The PDK used here is IHP SG13G2 with a modified .lib file: the timing, capacitance and power values were changed, while the .lef, .gds and wire RC files are unchanged. All results below are for the modified .lib, and differ from what the original PDK gives.

**config.mk**
```make
export PLATFORM = ihp-sg13g2
export DESIGN_NAME = dac_spi_arbiter_flat
export DESIGN_NICKNAME = d
export VERILOG_FILES = /design/src/rtl/dac_spi_arbiter_pkg.sv /design/src/rtl/dac_spi_arbiter_if.sv /design/src/rtl/dac_spi_arbiter_timer.sv /design/src/rtl/dac_spi_arbiter.sv /design/src/flat_wrapper.sv
export SDC_FILE = /design/constraint.sdc
export NUM_CORES = 1
export LEC_CHECK = 0
export BUFFER_PORTS_ARGS = -buffer_cell sg13g2_buf_2
export CORE_ASPECT_RATIO = 0.9
export CORE_UTILIZATION = 50
export CTS_CLUSTER_SIZE = 6
export DETAILED_ROUTE_END_ITERATION = 10
export LIB_FILES = /design/modified/sg13g2_stdcell_typ_1p20V_25C.lib
export PLACE_DENSITY = 0.76
export SYNTH_ARGS = -nofsm -noshare
export SYNTH_HDL_FRONTEND = slang
export SYNTH_SLANG_ARGS = --single-unit
export TNS_END_PERCENT = 100
```
**constraint.sdc**
```tcl
create_clock -name clk -period 2.94 [get_ports clk]
set_input_delay 0.588 -clock clk [delete_from_list [all_inputs] [get_ports clk]]
set_output_delay 0.588 -clock clk [all_outputs]
set_load 0.03 [all_outputs]
```
**src/rtl/dac_spi_arbiter_pkg.sv**
```systemverilog
// dac_spi_arbiter shared package
// Owner encoding, FSM states and widths for the bias-DAC SPI arbiter.
package dac_pkg;

    localparam int DAC_W = 8;
    localparam int TMR_W = 16;

    localparam logic [1:0] OWN_NONE = 2'd0;
    localparam logic [1:0] OWN_CAL  = 2'd1;
    localparam logic [1:0] OWN_HOST = 2'd2;

    typedef enum logic [1:0] {
        IDLE,
        START,
        WAIT_DONE,
        GUARD
    } state_t;

endpackage

```
**src/rtl/dac_spi_arbiter_if.sv**
```systemverilog
// dac_spi_arbiter requester / SPI bundle
// slave = arbiter side, master = calibration, host and SPI side.
interface dac_spi_arbiter_if;

    logic                      cal_req;
    logic [dac_pkg::DAC_W-1:0] cal_data;
    logic                      cal_ack;
    logic                      cal_done;
    logic                      host_req;
    logic [dac_pkg::DAC_W-1:0] host_data;
    logic                      host_ack;
    logic                      host_done;
    logic                      spi_start;
    logic [dac_pkg::DAC_W-1:0] spi_data;
    logic                      spi_done;
    logic [1:0]                owner;
    logic [dac_pkg::DAC_W-1:0] dac_value;
    logic                      timeout_err;

    modport slave (
        input  cal_req, cal_data, host_req, host_data, spi_done,
        output cal_ack, cal_done, host_ack, host_done,
        output spi_start, spi_data, owner, dac_value, timeout_err
    );

    modport master (
        output cal_req, cal_data, host_req, host_data, spi_done,
        input  cal_ack, cal_done, host_ack, host_done,
        input  spi_start, spi_data, owner, dac_value, timeout_err
    );

endinterface

```
**src/rtl/dac_spi_arbiter_timer.sv**
```systemverilog
// arb_timeout_timer: 16-bit counter with clear, enable and terminal compare
// Shared between the SPI timeout window and the inter-frame guard.
module arb_timeout_timer
    import dac_pkg::*;
(
    input  logic             clk,
    input  logic             reset_n,
    input  logic             clr,
    input  logic             en,
    input  logic [TMR_W-1:0] term,
    output logic             tc
);

    logic [TMR_W-1:0] cnt_q;
    logic [TMR_W-1:0] cnt_d;

    // Clear wins over count so a new window always starts at zero.
    always_comb begin
        cnt_d = cnt_q;
        if (clr) begin
            cnt_d = '0;
        end else if (en) begin
            cnt_d = cnt_q + TMR_W'(1);
        end
    end

    // Count register.
    always_ff @(posedge clk or negedge reset_n) begin
        if (!reset_n) begin
            cnt_q <= '0;
        end else begin
            cnt_q <= cnt_d;
        end
    end

    assign tc = (cnt_q == term);

endmodule

```
**src/rtl/dac_spi_arbiter.sv**
```systemverilog
// dac_spi_arbiter: shares one SPI bias-DAC master between cal and host.
// Optional ARB_ROUND_ROBIN_EN alternates priority on simultaneous requests.
module dac_spi_arbiter
    import dac_pkg::*;
#(
    parameter int CLK_FREQ_MHZ = 50,
    parameter int TIMEOUT_US   = 40,
    parameter int GUARD_TICKS  = 4
) (
    input logic              clk,
    input logic              reset_n,
    dac_spi_arbiter_if.slave bus
);

    localparam int TIMEOUT_TICKS = CLK_FREQ_MHZ * TIMEOUT_US;

    generate
        if (TIMEOUT_TICKS < 1 || TIMEOUT_TICKS >= 65536) begin : g_tmo_chk
            $error("TIMEOUT_TICKS must fit the 16-bit timer");
        end
        if (GUARD_TICKS < 1 || GUARD_TICKS >= 65536) begin : g_grd_chk
            $error("GUARD_TICKS must fit the 16-bit timer");
        end
    endgenerate

    state_t             state_q, state_d;
    logic [DAC_W-1:0]   spi_data_q, spi_data_d;
    logic [DAC_W-1:0]   dac_value_q, dac_value_d;
    logic [1:0]         owner_q, owner_d;
    logic               terr_q, terr_d;
    logic               cal_ack_q, cal_ack_d;
    logic               host_ack_q, host_ack_d;
    logic               cal_done_q, cal_done_d;
    logic               host_done_q, host_done_d;
    logic               spi_start_q, spi_start_d;

    logic               prefer_host;
    logic               pick_host;
    logic               pick_cal;

    logic               tmr_clr;
    logic               tmr_en;
    logic               tmr_tc;
    logic [TMR_W-1:0]   tmr_term;

`ifdef ARB_ROUND_ROBIN_EN
    // 1 = host won the last grant, so calibration is preferred next time.
    logic last_winner_q, last_winner_d;

    // Remember who was served last.
    always_comb begin
        last_winner_d = last_winner_q;
        if (state_q == IDLE && (pick_host || pick_cal)) begin
            last_winner_d = pick_host;
        end
    end

    // Priority memory register.
    always_ff @(posedge clk or negedge reset_n) begin
        if (!reset_n) begin
            last_winner_q <= 1'b0;
        end else begin
            last_winner_q <= last_winner_d;
        end
    end

    assign prefer_host = ~last_winner_q;
`else
    assign prefer_host = 1'b1;
`endif

    assign pick_host = bus.host_req & (~bus.cal_req | prefer_host);
    assign pick_cal  = bus.cal_req & ~pick_host;

    assign tmr_term = (state_q == GUARD) ? TMR_W'(GUARD_TICKS - 1)
                                         : TMR_W'(TIMEOUT_TICKS - 1);

    arb_timeout_timer u_timer (
        .clk     (clk),
        .reset_n (reset_n),
        .clr     (tmr_clr),
        .en      (tmr_en),
        .term    (tmr_term),
        .tc      (tmr_tc)
    );

    // Arbitration FSM: grant, start frame, wait for done/timeout, guard.
    always_comb begin
        state_d     = state_q;
        spi_data_d  = spi_data_q;
        dac_value_d = dac_value_q;
        owner_d     = owner_q;
        terr_d      = terr_q;
        cal_ack_d   = 1'b0;
        host_ack_d  = 1'b0;
        cal_done_d  = 1'b0;
        host_done_d = 1'b0;
        spi_start_d = 1'b0;
        tmr_clr     = 1'b0;
        tmr_en      = 1'b0;
        unique case (state_q)
            IDLE: begin
                if (pick_host) begin
                    spi_data_d = bus.host_data;
                    owner_d    = OWN_HOST;
                    host_ack_d = 1'b1;
                    state_d    = START;
                end else if (pick_cal) begin
                    spi_data_d = bus.cal_data;
                    owner_d    = OWN_CAL;
                    cal_ack_d  = 1'b1;
                    state_d    = START;
                end
            end
            START: begin
                spi_start_d = 1'b1;
                tmr_clr     = 1'b1;
                state_d     = WAIT_DONE;
            end
            WAIT_DONE: begin
                tmr_en = 1'b1;
                if (bus.spi_done || tmr_tc) begin
                    if (bus.spi_done) begin
                        dac_value_d = spi_data_q;
                    end else begin
                        terr_d = 1'b1;
                    end
                    host_done_d = (owner_q == OWN_HOST);
                    cal_done_d  = (owner_q == OWN_CAL);
                    tmr_clr     = 1'b1;
                    state_d     = GUARD;
                end
            end
            GUARD: begin
                owner_d = OWN_NONE;
                tmr_en  = 1'b1;
                if (tmr_tc) begin
                    state_d = IDLE;
                end
            end
            default: begin
                state_d = IDLE;
            end
        endcase
    end

    // State and registered outputs.
    always_ff @(posedge clk or negedge reset_n) begin
        if (!reset_n) begin
            state_q     <= IDLE;
            spi_data_q  <= '0;
            dac_value_q <= '0;
            owner_q     <= OWN_NONE;
            terr_q      <= 1'b0;
            cal_ack_q   <= 1'b0;
            host_ack_q  <= 1'b0;
            cal_done_q  <= 1'b0;
            host_done_q <= 1'b0;
            spi_start_q <= 1'b0;
        end else begin
            state_q     <= state_d;
            spi_data_q  <= spi_data_d;
            dac_value_q <= dac_value_d;
            owner_q     <= owner_d;
            terr_q      <= terr_d;
            cal_ack_q   <= cal_ack_d;
            host_ack_q  <= host_ack_d;
            cal_done_q  <= cal_done_d;
            host_done_q <= host_done_d;
            spi_start_q <= spi_start_d;
        end
    end

    assign bus.cal_ack     = cal_ack_q;
    assign bus.host_ack    = host_ack_q;
    assign bus.cal_done    = cal_done_q;
    assign bus.host_done   = host_done_q;
    assign bus.spi_start   = spi_start_q;
    assign bus.spi_data    = spi_data_q;
    assign bus.owner       = owner_q;
    assign bus.dac_value   = dac_value_q;
    assign bus.timeout_err = terr_q;

endmodule

```
**src/flat_wrapper.sv**
```systemverilog
// flat-port wrapper written by rule: the top's interface ports become plain ports
module dac_spi_arbiter_flat import dac_pkg::*;
#(
    parameter int CLK_FREQ_MHZ = 50,
    parameter int TIMEOUT_US   = 40,
    parameter int GUARD_TICKS  = 4
)
  (clk, reset_n, bus_cal_req, bus_cal_data, bus_host_req, bus_host_data, bus_spi_done, bus_cal_ack, bus_cal_done, bus_host_ack, bus_host_done, bus_spi_start, bus_spi_data, bus_owner, bus_dac_value, bus_timeout_err);
  dac_spi_arbiter_if bus_i ();
  input logic clk;
  input logic reset_n;
  input wire logic [$bits(bus_i.cal_req)-1:0] bus_cal_req;
  input wire logic [$bits(bus_i.cal_data)-1:0] bus_cal_data;
  input wire logic [$bits(bus_i.host_req)-1:0] bus_host_req;
  input wire logic [$bits(bus_i.host_data)-1:0] bus_host_data;
  input wire logic [$bits(bus_i.spi_done)-1:0] bus_spi_done;
  output wire logic [$bits(bus_i.cal_ack)-1:0] bus_cal_ack;
  output wire logic [$bits(bus_i.cal_done)-1:0] bus_cal_done;
  output wire logic [$bits(bus_i.host_ack)-1:0] bus_host_ack;
  output wire logic [$bits(bus_i.host_done)-1:0] bus_host_done;
  output wire logic [$bits(bus_i.spi_start)-1:0] bus_spi_start;
  output wire logic [$bits(bus_i.spi_data)-1:0] bus_spi_data;
  output wire logic [$bits(bus_i.owner)-1:0] bus_owner;
  output wire logic [$bits(bus_i.dac_value)-1:0] bus_dac_value;
  output wire logic [$bits(bus_i.timeout_err)-1:0] bus_timeout_err;
  assign bus_i.cal_req = bus_cal_req;
  assign bus_i.cal_data = bus_cal_data;
  assign bus_i.host_req = bus_host_req;
  assign bus_i.host_data = bus_host_data;
  assign bus_i.spi_done = bus_spi_done;
  assign bus_cal_ack = bus_i.cal_ack;
  assign bus_cal_done = bus_i.cal_done;
  assign bus_host_ack = bus_i.host_ack;
  assign bus_host_done = bus_i.host_done;
  assign bus_spi_start = bus_i.spi_start;
  assign bus_spi_data = bus_i.spi_data;
  assign bus_owner = bus_i.owner;
  assign bus_dac_value = bus_i.dac_value;
  assign bus_timeout_err = bus_i.timeout_err;
  dac_spi_arbiter #(.CLK_FREQ_MHZ(CLK_FREQ_MHZ), .TIMEOUT_US(TIMEOUT_US), .GUARD_TICKS(GUARD_TICKS)) u_core (.clk(clk), .reset_n(reset_n), .bus(bus_i));
endmodule
```
**ihp-sg13g2_excerpts/config.mk**
```make
# From ihp-sg13g2/config.mk (excerpt)
# A value set with ?= is a default, which the design's own settings replace.
export DONT_USE_CELLS += \
sg13g2_lgcp_1 \
sg13g2_sighold \
sg13g2_slgcp_1 \
sg13g2_dfrbp_2
export CORE_MARGIN ?= 17.5
export PLACE_DENSITY ?= 0.65
export MIN_ROUTING_LAYER    ?= Metal2
export MAX_ROUTING_LAYER    ?= Metal5
```
**ihp-sg13g2_excerpts/tech.lef**
```lef
# From ihp-sg13g2/lef/sg13g2_tech.lef (excerpt)
LAYER Metal1
  TYPE ROUTING ;
  DIRECTION HORIZONTAL ;
  PITCH 0.42 ;
  WIDTH 0.16 ;
END Metal1
LAYER Metal2
  TYPE ROUTING ;
  DIRECTION VERTICAL ;
  PITCH 0.48 ;
  WIDTH 0.20 ;
END Metal2
LAYER Metal3
  TYPE ROUTING ;
  DIRECTION HORIZONTAL ;
  PITCH 0.42 ;
  WIDTH 0.20 ;
END Metal3
LAYER Metal4
  TYPE ROUTING ;
  DIRECTION VERTICAL ;
  PITCH 0.48 ;
  WIDTH 0.20 ;
END Metal4
LAYER Metal5
  TYPE ROUTING ;
  DIRECTION HORIZONTAL ;
  PITCH 0.42 ;
  WIDTH 0.20 ;
END Metal5
# From ihp-sg13g2/lef/sg13g2_stdcell.lef (excerpt)
SITE CoreSite
  CLASS CORE ;
  SIZE 0.48 BY 3.78 ;
END CoreSite
```
**ihp-sg13g2_excerpts/setRC.tcl**
```tcl
# From ihp-sg13g2/setRC.tcl (excerpt)
# Resistance in kohm and capacitance in pF, per um of wire. Final timing uses extracted values instead.
set_layer_rc -layer Metal2 -resistance 2.53519E-03 -capacitance 1.69121E-04
set_layer_rc -layer Metal3 -resistance 1.54329E-03 -capacitance 1.82832E-04
set_layer_rc -layer Metal4 -resistance 6.31424E-04 -capacitance 1.66454E-04
set_layer_rc -layer Metal5 -resistance 6.84051E-04 -capacitance 8.57431E-05
set_wire_rc -signal -resistance 2.07259E-03 -capacitance 1.73072E-04
set_wire_rc -clock -resistance 2.48603E-03 -capacitance 1.44812E-04
```
**ihp-sg13g2_excerpts/modified/cells.lib**
```liberty
/* modified .lib (not the original values) */
/* Excerpt of the modified library that the flow read. It holds, for a selection of cell families,
   the type with the most instances after synthesis. Some cells of the worst setup path after layout
   are included. Some of that path's arcs have their delay table, with only the index points near
   the path's slews and loads. Further tables are examples, with their first few index points only.
   Other cells, attributes and tables are omitted. */
/* /design/modified/sg13g2_stdcell_typ_1p20V_25C.lib (modified) */
library (sg13g2_stdcell_typ_1p20V_25C) {
  delay_model : table_lookup;
  capacitive_load_unit (1,pf);
  leakage_power_unit : "1pW";
  time_unit : "1ns";
  voltage_unit : "1V";
  nom_voltage : 1.2;
  power_lut_template (POWER_7x7ds1) {
    variable_1 : input_transition_time;
    variable_2 : total_output_net_capacitance;
  }
  lu_table_template (TIMING_DELAY_7x7ds1) {
    variable_1 : input_net_transition;
    variable_2 : total_output_net_capacitance;
  }
  power_lut_template (passive_POWER_7x1ds1) {
    variable_1 : input_transition_time;
  }
  cell (sg13g2_a21oi_1) {
    area : 9.072;
    cell_leakage_power : 78.9891;
    pin (Y) {
      direction : "output";
      function : "!((A1*A2)+B1)";
      timing () {
        related_pin : "A1";
        timing_sense : negative_unate;
        timing_type : combinational;
        cell_rise (TIMING_DELAY_7x7ds1) {
          index_1 ("0.0186, 0.0966, 0.174");
          index_2 ("0.001, 0.0234, 0.039");
          values ( \
            "0.0928822, 0.353832, 0.532097", \
            "0.143843, 0.418101, 0.597206", \
            "0.171738, 0.472135, 0.653519" \
          );
        }
      }
    }
    pin (A1) {
      direction : "input";
      capacitance : 0.00289336;
    }
    pin (A2) {
      direction : "input";
      capacitance : 0.00292751;
    }
    pin (B1) {
      direction : "input";
      capacitance : 0.00276316;
    }
  }
  cell (sg13g2_and2_1) {
    area : 9.072;
    cell_leakage_power : 55.044;
    pin (X) {
      direction : "output";
      function : "(A*B)";
      timing () {
        related_pin : "A";
        timing_sense : positive_unate;
        timing_type : combinational;
        cell_rise (TIMING_DELAY_7x7ds1) {
          index_1 ("0.0186, 0.0966");
          index_2 ("0.001, 0.0234, 0.039");
          values ( \
            "0.106076, 0.216131, 0.286056", \
            "0.15758, 0.269192, 0.338995" \
          );
        }
      }
    }
    pin (A) {
      direction : "input";
      capacitance : 0.00282224;
    }
    pin (B) {
      direction : "input";
      capacitance : 0.00281509;
    }
  }
  cell (sg13g2_buf_1) {
    area : 7.2576;
    cell_leakage_power : 44.1268;
    pin (X) {
      direction : "output";
      function : "A";
      timing () {
        related_pin : "A";
        timing_sense : positive_unate;
        timing_type : combinational;
        cell_rise (TIMING_DELAY_7x7ds1) {
          index_1 ("0.174, 0.3294");
          index_2 ("0.0234, 0.039, 0.0648");
          values ( \
            "0.268123, 0.336519, 0.449458", \
            "0.318245, 0.386512, 0.498941" \
          );
        }
      }
    }
    pin (A) {
      direction : "input";
      capacitance : 0.00228602;
    }
  }
  cell (sg13g2_dfrbpq_1) {
    area : 48.9888;
    cell_leakage_power : 342.046;
    pin (Q) {
      direction : "output";
      function : "IQ";
      timing () {
        related_pin : "CLK";
        timing_sense : non_unate;
        timing_type : rising_edge;
        cell_rise (TIMING_DELAY_7x7ds1) {
          index_1 ("0.0186, 0.0966, 0.174");
          index_2 ("0.001, 0.0234, 0.039");
          values ( \
            "0.228216, 0.323472, 0.386713", \
            "0.283069, 0.379165, 0.442576", \
            "0.320546, 0.416465, 0.47986" \
          );
        }
      }
    }
    pin (CLK) {
      direction : "input";
      capacitance : 0.00238192;
      internal_power () {
        rise_power (passive_POWER_7x1ds1) {
          index_1 ("0.0186, 0.0966, 0.174");
          values ( \
            "0.0104945, 0.0101275, 0.0101526" \
          );
        }
      }
    }
    pin (D) {
      direction : "input";
      capacitance : 0.00122087;
    }
    pin (RESET_B) {
      direction : "input";
      capacitance : 0.00437453;
    }
    ff (IQ,IQN) {
      clear : "RESET_B'";
      clocked_on : "CLK";
      next_state : "D";
    }
  }
  cell (sg13g2_inv_1) {
    area : 5.4432;
    cell_leakage_power : 30.2415;
    pin (Y) {
      direction : "output";
      function : "!(A)";
      timing () {
        related_pin : "A";
        timing_sense : negative_unate;
        timing_type : combinational;
        cell_rise (TIMING_DELAY_7x7ds1) {
          index_1 ("0.0186, 0.0966, 0.174");
          index_2 ("0.001, 0.0234, 0.039");
          values ( \
            "0.0370165, 0.152814, 0.230647", \
            "0.0717001, 0.229282, 0.310216", \
            "0.0890267, 0.289854, 0.380227" \
          );
        }
      }
    }
    pin (A) {
      direction : "input";
      capacitance : 0.00326889;
    }
  }
  cell (sg13g2_mux2_1) {
    area : 18.144;
    cell_leakage_power : 115.779;
    pin (X) {
      direction : "output";
      function : "(!S*A0)+(S*A1)";
      timing () {
        related_pin : "A0";
        timing_sense : positive_unate;
        timing_type : combinational;
        cell_rise (TIMING_DELAY_7x7ds1) {
          index_1 ("0.0186, 0.0966");
          index_2 ("0.001, 0.0234");
          values ( \
            "0.101091, 0.191455", \
            "0.146533, 0.237323" \
          );
        }
      }
    }
    pin (A0) {
      direction : "input";
      capacitance : 0.0030308;
    }
    pin (A1) {
      direction : "input";
      capacitance : 0.00314422;
    }
    pin (S) {
      direction : "input";
      capacitance : 0.00550484;
    }
  }
  cell (sg13g2_nand2_1) {
    area : 7.2576;
    cell_leakage_power : 60.9342;
    pin (Y) {
      direction : "output";
      function : "!(A*B)";
      internal_power () {
        related_pin : "B";
        rise_power (POWER_7x7ds1) {
          index_1 ("0.0186, 0.0966, 0.174");
          index_2 ("0.001, 0.0234, 0.039");
          values ( \
            "0.00287722, 0.00309485, 0.00305844", \
            "0.00265221, 0.00289405, 0.00290172", \
            "0.00282381, 0.0028031, 0.00285783" \
          );
        }
      }
    }
    pin (A) {
      direction : "input";
      capacitance : 0.00317452;
    }
    pin (B) {
      direction : "input";
      capacitance : 0.00327593;
    }
  }
  cell (sg13g2_nand3b_1) {
    area : 12.7008;
    pin (Y) {
      direction : "output";
      function : "!(!A_N*B*C)";
      timing () {
        related_pin : "C";
        timing_sense : negative_unate;
        timing_type : combinational;
        cell_rise (TIMING_DELAY_7x7ds1) {
          index_1 ("0.3294, 0.6408");
          index_2 ("0.001, 0.0234");
          values ( \
            "0.168767, 0.378139", \
            "0.218601, 0.513197" \
          );
        }
      }
    }
    pin (A_N) {
      direction : "input";
      capacitance : 0.00244482;
    }
    pin (B) {
      direction : "input";
      capacitance : 0.0032704;
    }
    pin (C) {
      direction : "input";
      capacitance : 0.00328882;
    }
  }
  cell (sg13g2_nand4_1) {
    area : 10.8864;
    pin (Y) {
      direction : "output";
      function : "!(A*B*C*D)";
      timing () {
        related_pin : "B";
        timing_sense : negative_unate;
        timing_type : combinational;
        cell_fall (TIMING_DELAY_7x7ds1) {
          index_1 ("0.0966, 0.174");
          index_2 ("0.001, 0.0234");
          values ( \
            "0.15828, 0.458397", \
            "0.188324, 0.5079" \
          );
        }
      }
      timing () {
        related_pin : "D";
        timing_sense : negative_unate;
        timing_type : combinational;
        cell_fall (TIMING_DELAY_7x7ds1) {
          index_1 ("0.174, 0.3294");
          index_2 ("0.001, 0.0234");
          values ( \
            "0.206195, 0.510901", \
            "0.248559, 0.577044" \
          );
        }
      }
    }
    pin (A) {
      direction : "input";
      capacitance : 0.00315813;
    }
    pin (B) {
      direction : "input";
      capacitance : 0.00331137;
    }
    pin (C) {
      direction : "input";
      capacitance : 0.00333198;
    }
    pin (D) {
      direction : "input";
      capacitance : 0.00329927;
    }
  }
  cell (sg13g2_nor2_1) {
    area : 7.2576;
    cell_leakage_power : 34.8279;
    pin (Y) {
      direction : "output";
      function : "!(A+B)";
      timing () {
        related_pin : "A";
        timing_sense : negative_unate;
        timing_type : combinational;
        cell_fall (TIMING_DELAY_7x7ds1) {
          index_1 ("0.0966, 0.174, 0.3294");
          index_2 ("0.001, 0.0234");
          values ( \
            "0.0781838, 0.187335", \
            "0.1011, 0.24114", \
            "0.13177, 0.322316" \
          );
        }
      }
      internal_power () {
        related_pin : "B";
        rise_power (POWER_7x7ds1) {
          index_1 ("0.0186, 0.0966, 0.174");
          index_2 ("0.001, 0.0234");
          values ( \
            "0.00193233, 0.00229375", \
            "0.00186016, 0.00207464", \
            "0.00199346, 0.0020555" \
          );
        }
      }
    }
    pin (A) {
      direction : "input";
      capacitance : 0.00337515;
    }
    pin (B) {
      direction : "input";
      capacitance : 0.00324016;
    }
  }
  cell (sg13g2_o21ai_1) {
    area : 9.072;
    cell_leakage_power : 83.5824;
    pin (Y) {
      direction : "output";
      function : "!((A1+A2)*B1)";
      timing () {
        related_pin : "A1";
        timing_sense : negative_unate;
        timing_type : combinational;
        cell_rise (TIMING_DELAY_7x7ds1) {
          index_1 ("0.3294, 0.6408, 1.263");
          index_2 ("0.001, 0.0234");
          values ( \
            "0.243913, 0.582067", \
            "0.308088, 0.729117", \
            "0.400388, 0.94932" \
          );
        }
      }
    }
    pin (A1) {
      direction : "input";
      capacitance : 0.00300068;
    }
    pin (A2) {
      direction : "input";
      capacitance : 0.00297313;
    }
    pin (B1) {
      direction : "input";
      capacitance : 0.00285657;
    }
  }
  cell (sg13g2_or4_1) {
    area : 14.5152;
    cell_leakage_power : 62.0545;
    pin (X) {
      direction : "output";
      function : "(A+B+C+D)";
      timing () {
        related_pin : "A";
        timing_sense : positive_unate;
        timing_type : combinational;
        cell_rise (TIMING_DELAY_7x7ds1) {
          index_1 ("0.0186, 0.0966");
          index_2 ("0.001, 0.0234");
          values ( \
            "0.082411, 0.167373", \
            "0.134969, 0.219744" \
          );
        }
      }
    }
    pin (A) {
      direction : "input";
      capacitance : 0.00243258;
    }
    pin (B) {
      direction : "input";
      capacitance : 0.00234732;
    }
    pin (C) {
      direction : "input";
      capacitance : 0.00231653;
    }
    pin (D) {
      direction : "input";
      capacitance : 0.00223935;
    }
  }
  cell (sg13g2_xor2_1) {
    area : 14.5152;
    cell_leakage_power : 136.765;
    pin (X) {
      direction : "output";
      function : "(A^B)";
      timing () {
        related_pin : "A";
        timing_sense : non_unate;
        timing_type : combinational;
        cell_rise (TIMING_DELAY_7x7ds1) {
          index_1 ("0.0186, 0.0966, 0.174");
          index_2 ("0.001, 0.0234");
          values ( \
            "0.0904383, 0.293627", \
            "0.134503, 0.344601", \
            "0.161469, 0.38751" \
          );
        }
      }
    }
    pin (A) {
      direction : "input";
      capacitance : 0.00499838;
    }
    pin (B) {
      direction : "input";
      capacitance : 0.00446798;
    }
  }
}
```
(results with the modified .lib)
Cells and area after synthesis, for the excerpt's cell types
{"lib_cell": "dfrbpq_1", "n": 42, "total_area_um2": 2057.5}
{"lib_cell": "nand2_1", "n": 21, "total_area_um2": 152.4}
{"lib_cell": "nor2_1", "n": 20, "total_area_um2": 145.2}
{"lib_cell": "o21ai_1", "n": 15, "total_area_um2": 136.1}
{"lib_cell": "a21oi_1", "n": 13, "total_area_um2": 117.9}
{"lib_cell": "mux2_1", "n": 8, "total_area_um2": 145.2}
{"lib_cell": "xor2_1", "n": 8, "total_area_um2": 116.1}
{"lib_cell": "nand4_1", "n": 6, "total_area_um2": 65.3}
{"lib_cell": "buf_1", "n": 6, "total_area_um2": 43.5}
{"lib_cell": "inv_1", "n": 6, "total_area_um2": 32.7}
{"lib_cell": "and2_1", "n": 4, "total_area_um2": 36.3}
{"lib_cell": "or4_1", "n": 1, "total_area_um2": 14.5}
{"lib_cell": "nand3b_1", "n": 1, "total_area_um2": 12.7}
{"lib_cell": "types not in the excerpt (15)", "n": 44, "total_area_um2": 497.1}
{"lib_cell": "total", "n": 195, "total_area_um2": 3572.5}

Slew, load and delay along the final worst setup path
Loads are pin plus wire capacitance. Wire resistance can move a delay away from a plain table lookup.
{"block": "layout_launch", "path_kind": "register to register", "launch_clock_arrival_ns": 0.3924}
{"lib_cell": "dfrbpq_1", "pins": "CLK to Q", "edges": "rise to rise", "wire_delay_in_ns": 0.0000, "input_slew_ns": 0.0767, "fanout": 6, "load_cap_pF": 0.0264, "cell_delay_ns": 0.3770, "out_arrival_ns": 0.7694}
{"lib_cell": "nand4_1", "pins": "B to Y", "edges": "rise to fall", "wire_delay_in_ns": 0.0003, "input_slew_ns": 0.1648, "fanout": 4, "load_cap_pF": 0.0170, "cell_delay_ns": 0.4116, "out_arrival_ns": 1.1813}
{"lib_cell": "o21ai_1", "pins": "A1 to Y", "edges": "fall to rise", "wire_delay_in_ns": 0.0002, "input_slew_ns": 0.3679, "fanout": 2, "load_cap_pF": 0.0104, "cell_delay_ns": 0.3977, "out_arrival_ns": 1.5791}
{"lib_cell": "nand4_1", "pins": "D to Y", "edges": "rise to fall", "wire_delay_in_ns": 0.0001, "input_slew_ns": 0.3014, "fanout": 4, "load_cap_pF": 0.0160, "cell_delay_ns": 0.4578, "out_arrival_ns": 2.0370}
{"lib_cell": "nand3b_1", "pins": "C to Y", "edges": "fall to rise", "wire_delay_in_ns": 0.0000, "input_slew_ns": 0.3766, "fanout": 2, "load_cap_pF": 0.0065, "cell_delay_ns": 0.2313, "out_arrival_ns": 2.2684}
{"lib_cell": "buf_1", "pins": "A to X", "edges": "rise to rise", "wire_delay_in_ns": 0.0000, "input_slew_ns": 0.1768, "fanout": 7, "load_cap_pF": 0.0356, "cell_delay_ns": 0.3220, "out_arrival_ns": 2.5904}
{"lib_cell": "nor2_1", "pins": "A to Y", "edges": "rise to fall", "wire_delay_in_ns": 0.0006, "input_slew_ns": 0.2369, "fanout": 1, "load_cap_pF": 0.0037, "cell_delay_ns": 0.1327, "out_arrival_ns": 2.7236}
{"block": "layout_capture", "arrival_ns": 2.7237, "required_ns": 3.1355, "path_slack_ns": 0.4118}

(results with the modified .lib)
==> impl_metrics.env <==
export IMPL_status="finished clean"
export IMPL_crit_fanout=7
export IMPL_setup_viol=0
export IMPL_place_inst=248
export IMPL_synth_mux_area_share_pct=4.063
export IMPL_period_share_pct=85.99
export IMPL_place_area_um2=4021
export IMPL_num_io_pins=45
export IMPL_worstPathRequired_ns=3.14
export IMPL_syn_area_per_cell_um2=18.32
export IMPL_grt_max_degree=9
export IMPL_start_kind="register"
export IMPL_area_growth_pct=17.72
export IMPL_fmax_mhz=395.5
export IMPL_nWellTaps=0
export IMPL_syn_inst=195
export IMPL_fin_worst_skew_ns=0.01242
export IMPL_clock_latency_ns=0.39
export IMPL_drtIter0Drc=89
export IMPL_grt_pass1_vias=1644
export IMPL_avgViaCountPerCell=5.951
export IMPL_wl_um=6426
export IMPL_core_area_um2=6713
export IMPL_dr_wl_metal4_um=104
export IMPL_rows=20
export IMPL_end_kind="register"
export IMPL_synth_seq_area_share_pct=57.59
export IMPL_p_leak_uw=0.1077
export IMPL_htreeDepth=3
export IMPL_dr_wl_metal3_um=2692
export IMPL_grt_overflow=0
export IMPL_ir_worst_vdd_mv=2.965
export IMPL_clockRootBuffer="buf_4"
export IMPL_hpwl_um=4933
export IMPL_final_area_um2=4206
export IMPL_finalCriticalPeriod_ns=2.528
export IMPL_clock_sinks=42
export IMPL_antenna_found_initial=0
export IMPL_synth_xor_area_share_pct=6.095
export IMPL_place_gp_congestion=0.4529
export IMPL_drt_metal2_wl_um=3629
export IMPL_finalHoldViolations=0
export IMPL_die_height_um=115.2
export IMPL_path_class="reg2reg"
export IMPL_pwr_density_cell_nw_per_um2=423.1
export IMPL_rsz0062_at_grt="no"
export IMPL_fin_cells=263
export IMPL_drc_errors=0
export IMPL_drv_slew=0
export IMPL_start_util_pct=53.22
export IMPL_cts_tree="done"
export IMPL_ys_ff_latch=42
export IMPL_drv_fanout=0
export IMPL_cts_path_max_buffers=2
export IMPL_hold_class="reg2reg"
export IMPL_tns_ns=0
export IMPL_grt_pass1_wl_um=10270
export IMPL_via_count=1565
export IMPL_detail_route_wl_per_cell_um=24.43
export IMPL_synth_nets=216
export IMPL_clk_pin_slew_ns=0.08
export IMPL_antenna_cells=0
export IMPL_drtAntennaViolNets=0
export IMPL_synth_simple_area_share_pct=20.32
export IMPL_synth_compound_area_share_pct=8.887
export IMPL_firstDrtPassIters=4
export IMPL_ys_types=28
export IMPL_postCtsSetupBuffers=0
export IMPL_synth_comb_area_leader="simple AND/OR/NAND/NOR gates"
export IMPL_cts_hold_buf=0
export IMPL_netlist_area_um2=3573
export IMPL_worst_slew_pin_slew_ns=0.4934
export IMPL_yosys_warnings=1
export IMPL_critical_path_arrival_ns=2.72
export IMPL_grtUsageTotal_pct=6.673
export IMPL_relSlewSlack_pct=80.32
export IMPL_die_w_um=124.1
export IMPL_cts_resized=0
export IMPL_port_buffers=44
export IMPL_layout_drive_gt1_share_pct=23.19
export IMPL_drv_cap=0
export IMPL_nets=280
export IMPL_fillers=371
export IMPL_cts_made_buffers=9
export IMPL_die_area_um2=14300
per-stage QoR:
stage / setup slack [ns] / power, uW / hold WS, ns / utilization (%)
6_report: 0.4119 / 1779 / 0.4720 / 62.65
5_1_grt: 0.1846 / 1867 / 0.5018 / 62.65
4_1_cts: 0.4331 / 1791 / 0.4758 / 62.65
3_5_place_dp: 0.4757 / 1497 / 0.4477 / 59.89
3_3_place_gp: 0.5993 / 1486 / 0.4447 / 59.89
2_1_floorplan: 0.8119 / 1336 / 0.4827 / -
area by class of cell:
class / count / area [um2] / share of cell area (%)
Timing Repair Buffer: 61 / 524.4 / 12.47
Sequential cell: 42 / 2058 / 48.92
Multi-Input combinational cell: 139 / 1406 / 33.43
Clock buffer: 15 / 185.1 / 4.400
Inverter: 6 / 32.66 / 0.7765
cells in the final DEF (no fill, tap or decap), types with 5 or more instances in the layout:
master,n
xnor2_1,7
dfrbpq_1,42
o21ai_1,15
mux2_1,8
nor2_1,20
nor3_1,5
buf_4,9
nand4_1,6
buf_1,16
xor2_1,8
a21oi_1,13
inv_1,6
nor2b_1,10
buf_2,51
nand2_1,21
kinds of logic (layout without fill, tap and decap cells):
family / after synthesis / in the layout
and+or+nand+nor: 83 / 83
DFF: 42 / 42
AOI/OAI and AO/OA: 33 / 33
xor gates and xnor gates: 15 / 15
buffers and inverters: 14 / 82
muxes: 8 / 8
final timing paths:
kind / start / end / slack [ns] / cells after the start
max: u_core.u_timer.cnt_q[6] / u_core.u_timer.cnt_q[8] / 0.41 / 6
min: u_core.bus.dac_value[3] / u_core.bus.dac_value[3] / 0.47 / 1
max reg2reg: u_core.u_timer.cnt_q[6] / u_core.u_timer.cnt_q[8] / 0.41 / 6
min reg2reg: u_core.bus.dac_value[3] / u_core.bus.dac_value[3] / 0.47 / 1
max in group asynchronous: reset_n / u_core.bus.spi_data[1] / 1.61 / 3
min in group asynchronous: reset_n / u_core.u_timer.cnt_q[0] / 0.58 / 1
worst max-delay path: stages (launching register included):
cell      delay, ns
dfrbpq_1       0.38
nand4_1        0.41
o21ai_1        0.40
nand4_1        0.46
nand3b_1       0.23
buf_1          0.32
nor2_1         0.13
synth_stat cells (all sizes together):
master | count | area, um2
nor3 | 6 | 61.69
nand4 | 6 | 65.32
nand2b | 4 | 36.29
and2 | 4 | 36.29
and4 | 1 | 14.52
a221oi | 1 | 14.52
nand2 | 21 | 152.4
or4 | 1 | 14.52
nor2b | 10 | 90.72
or2 | 1 | 9.072
nand3 | 3 | 27.22
a22oi | 1 | 10.85
and3 | 3 | 38.10
mux2 | 8 | 145.2
xnor2 | 7 | 101.6
nor2 | 20 | 145.2
nand3b | 1 | 12.70
a21o | 3 | 38.10
xor2 | 8 | 116.1
inv | 6 | 32.66
dfrbpq | 42 | 2058
nor4 | 2 | 21.77
buf | 8 | 76.20
a21oi | 13 | 117.9
o21ai | 15 | 136.1
flip-flops by register name, indices dropped and copies added (netlist names):
name and cells:
u_core.bus.cal_ack 1, u_core.bus.cal_done 1, u_core.bus.dac_value 8, u_core.bus.host_ack 1
u_core.bus.host_done 1, u_core.bus.owner 2, u_core.bus.spi_data 8, u_core.bus.spi_start 1
u_core.bus.timeout_err 1, u_core.state_q 2, u_core.u_timer.cnt_q 16
where the power goes:
part           switching, uW  internal (uW)
registers               72.4            917
logic                    279            211
clock network            124            175
total                    476           1300
per-layer routing:
layer | track usage [%] | vias up | share of wire [%]
Metal5 | 0 | - | 0
Metal4 | 0 | 0 | 1.6
Metal3 | 9.963 | 25 | 42
Metal2 | 18.02 | 714 | 56
Metal1 | - | 826 | -
Power figures use the tool's default switching activity.
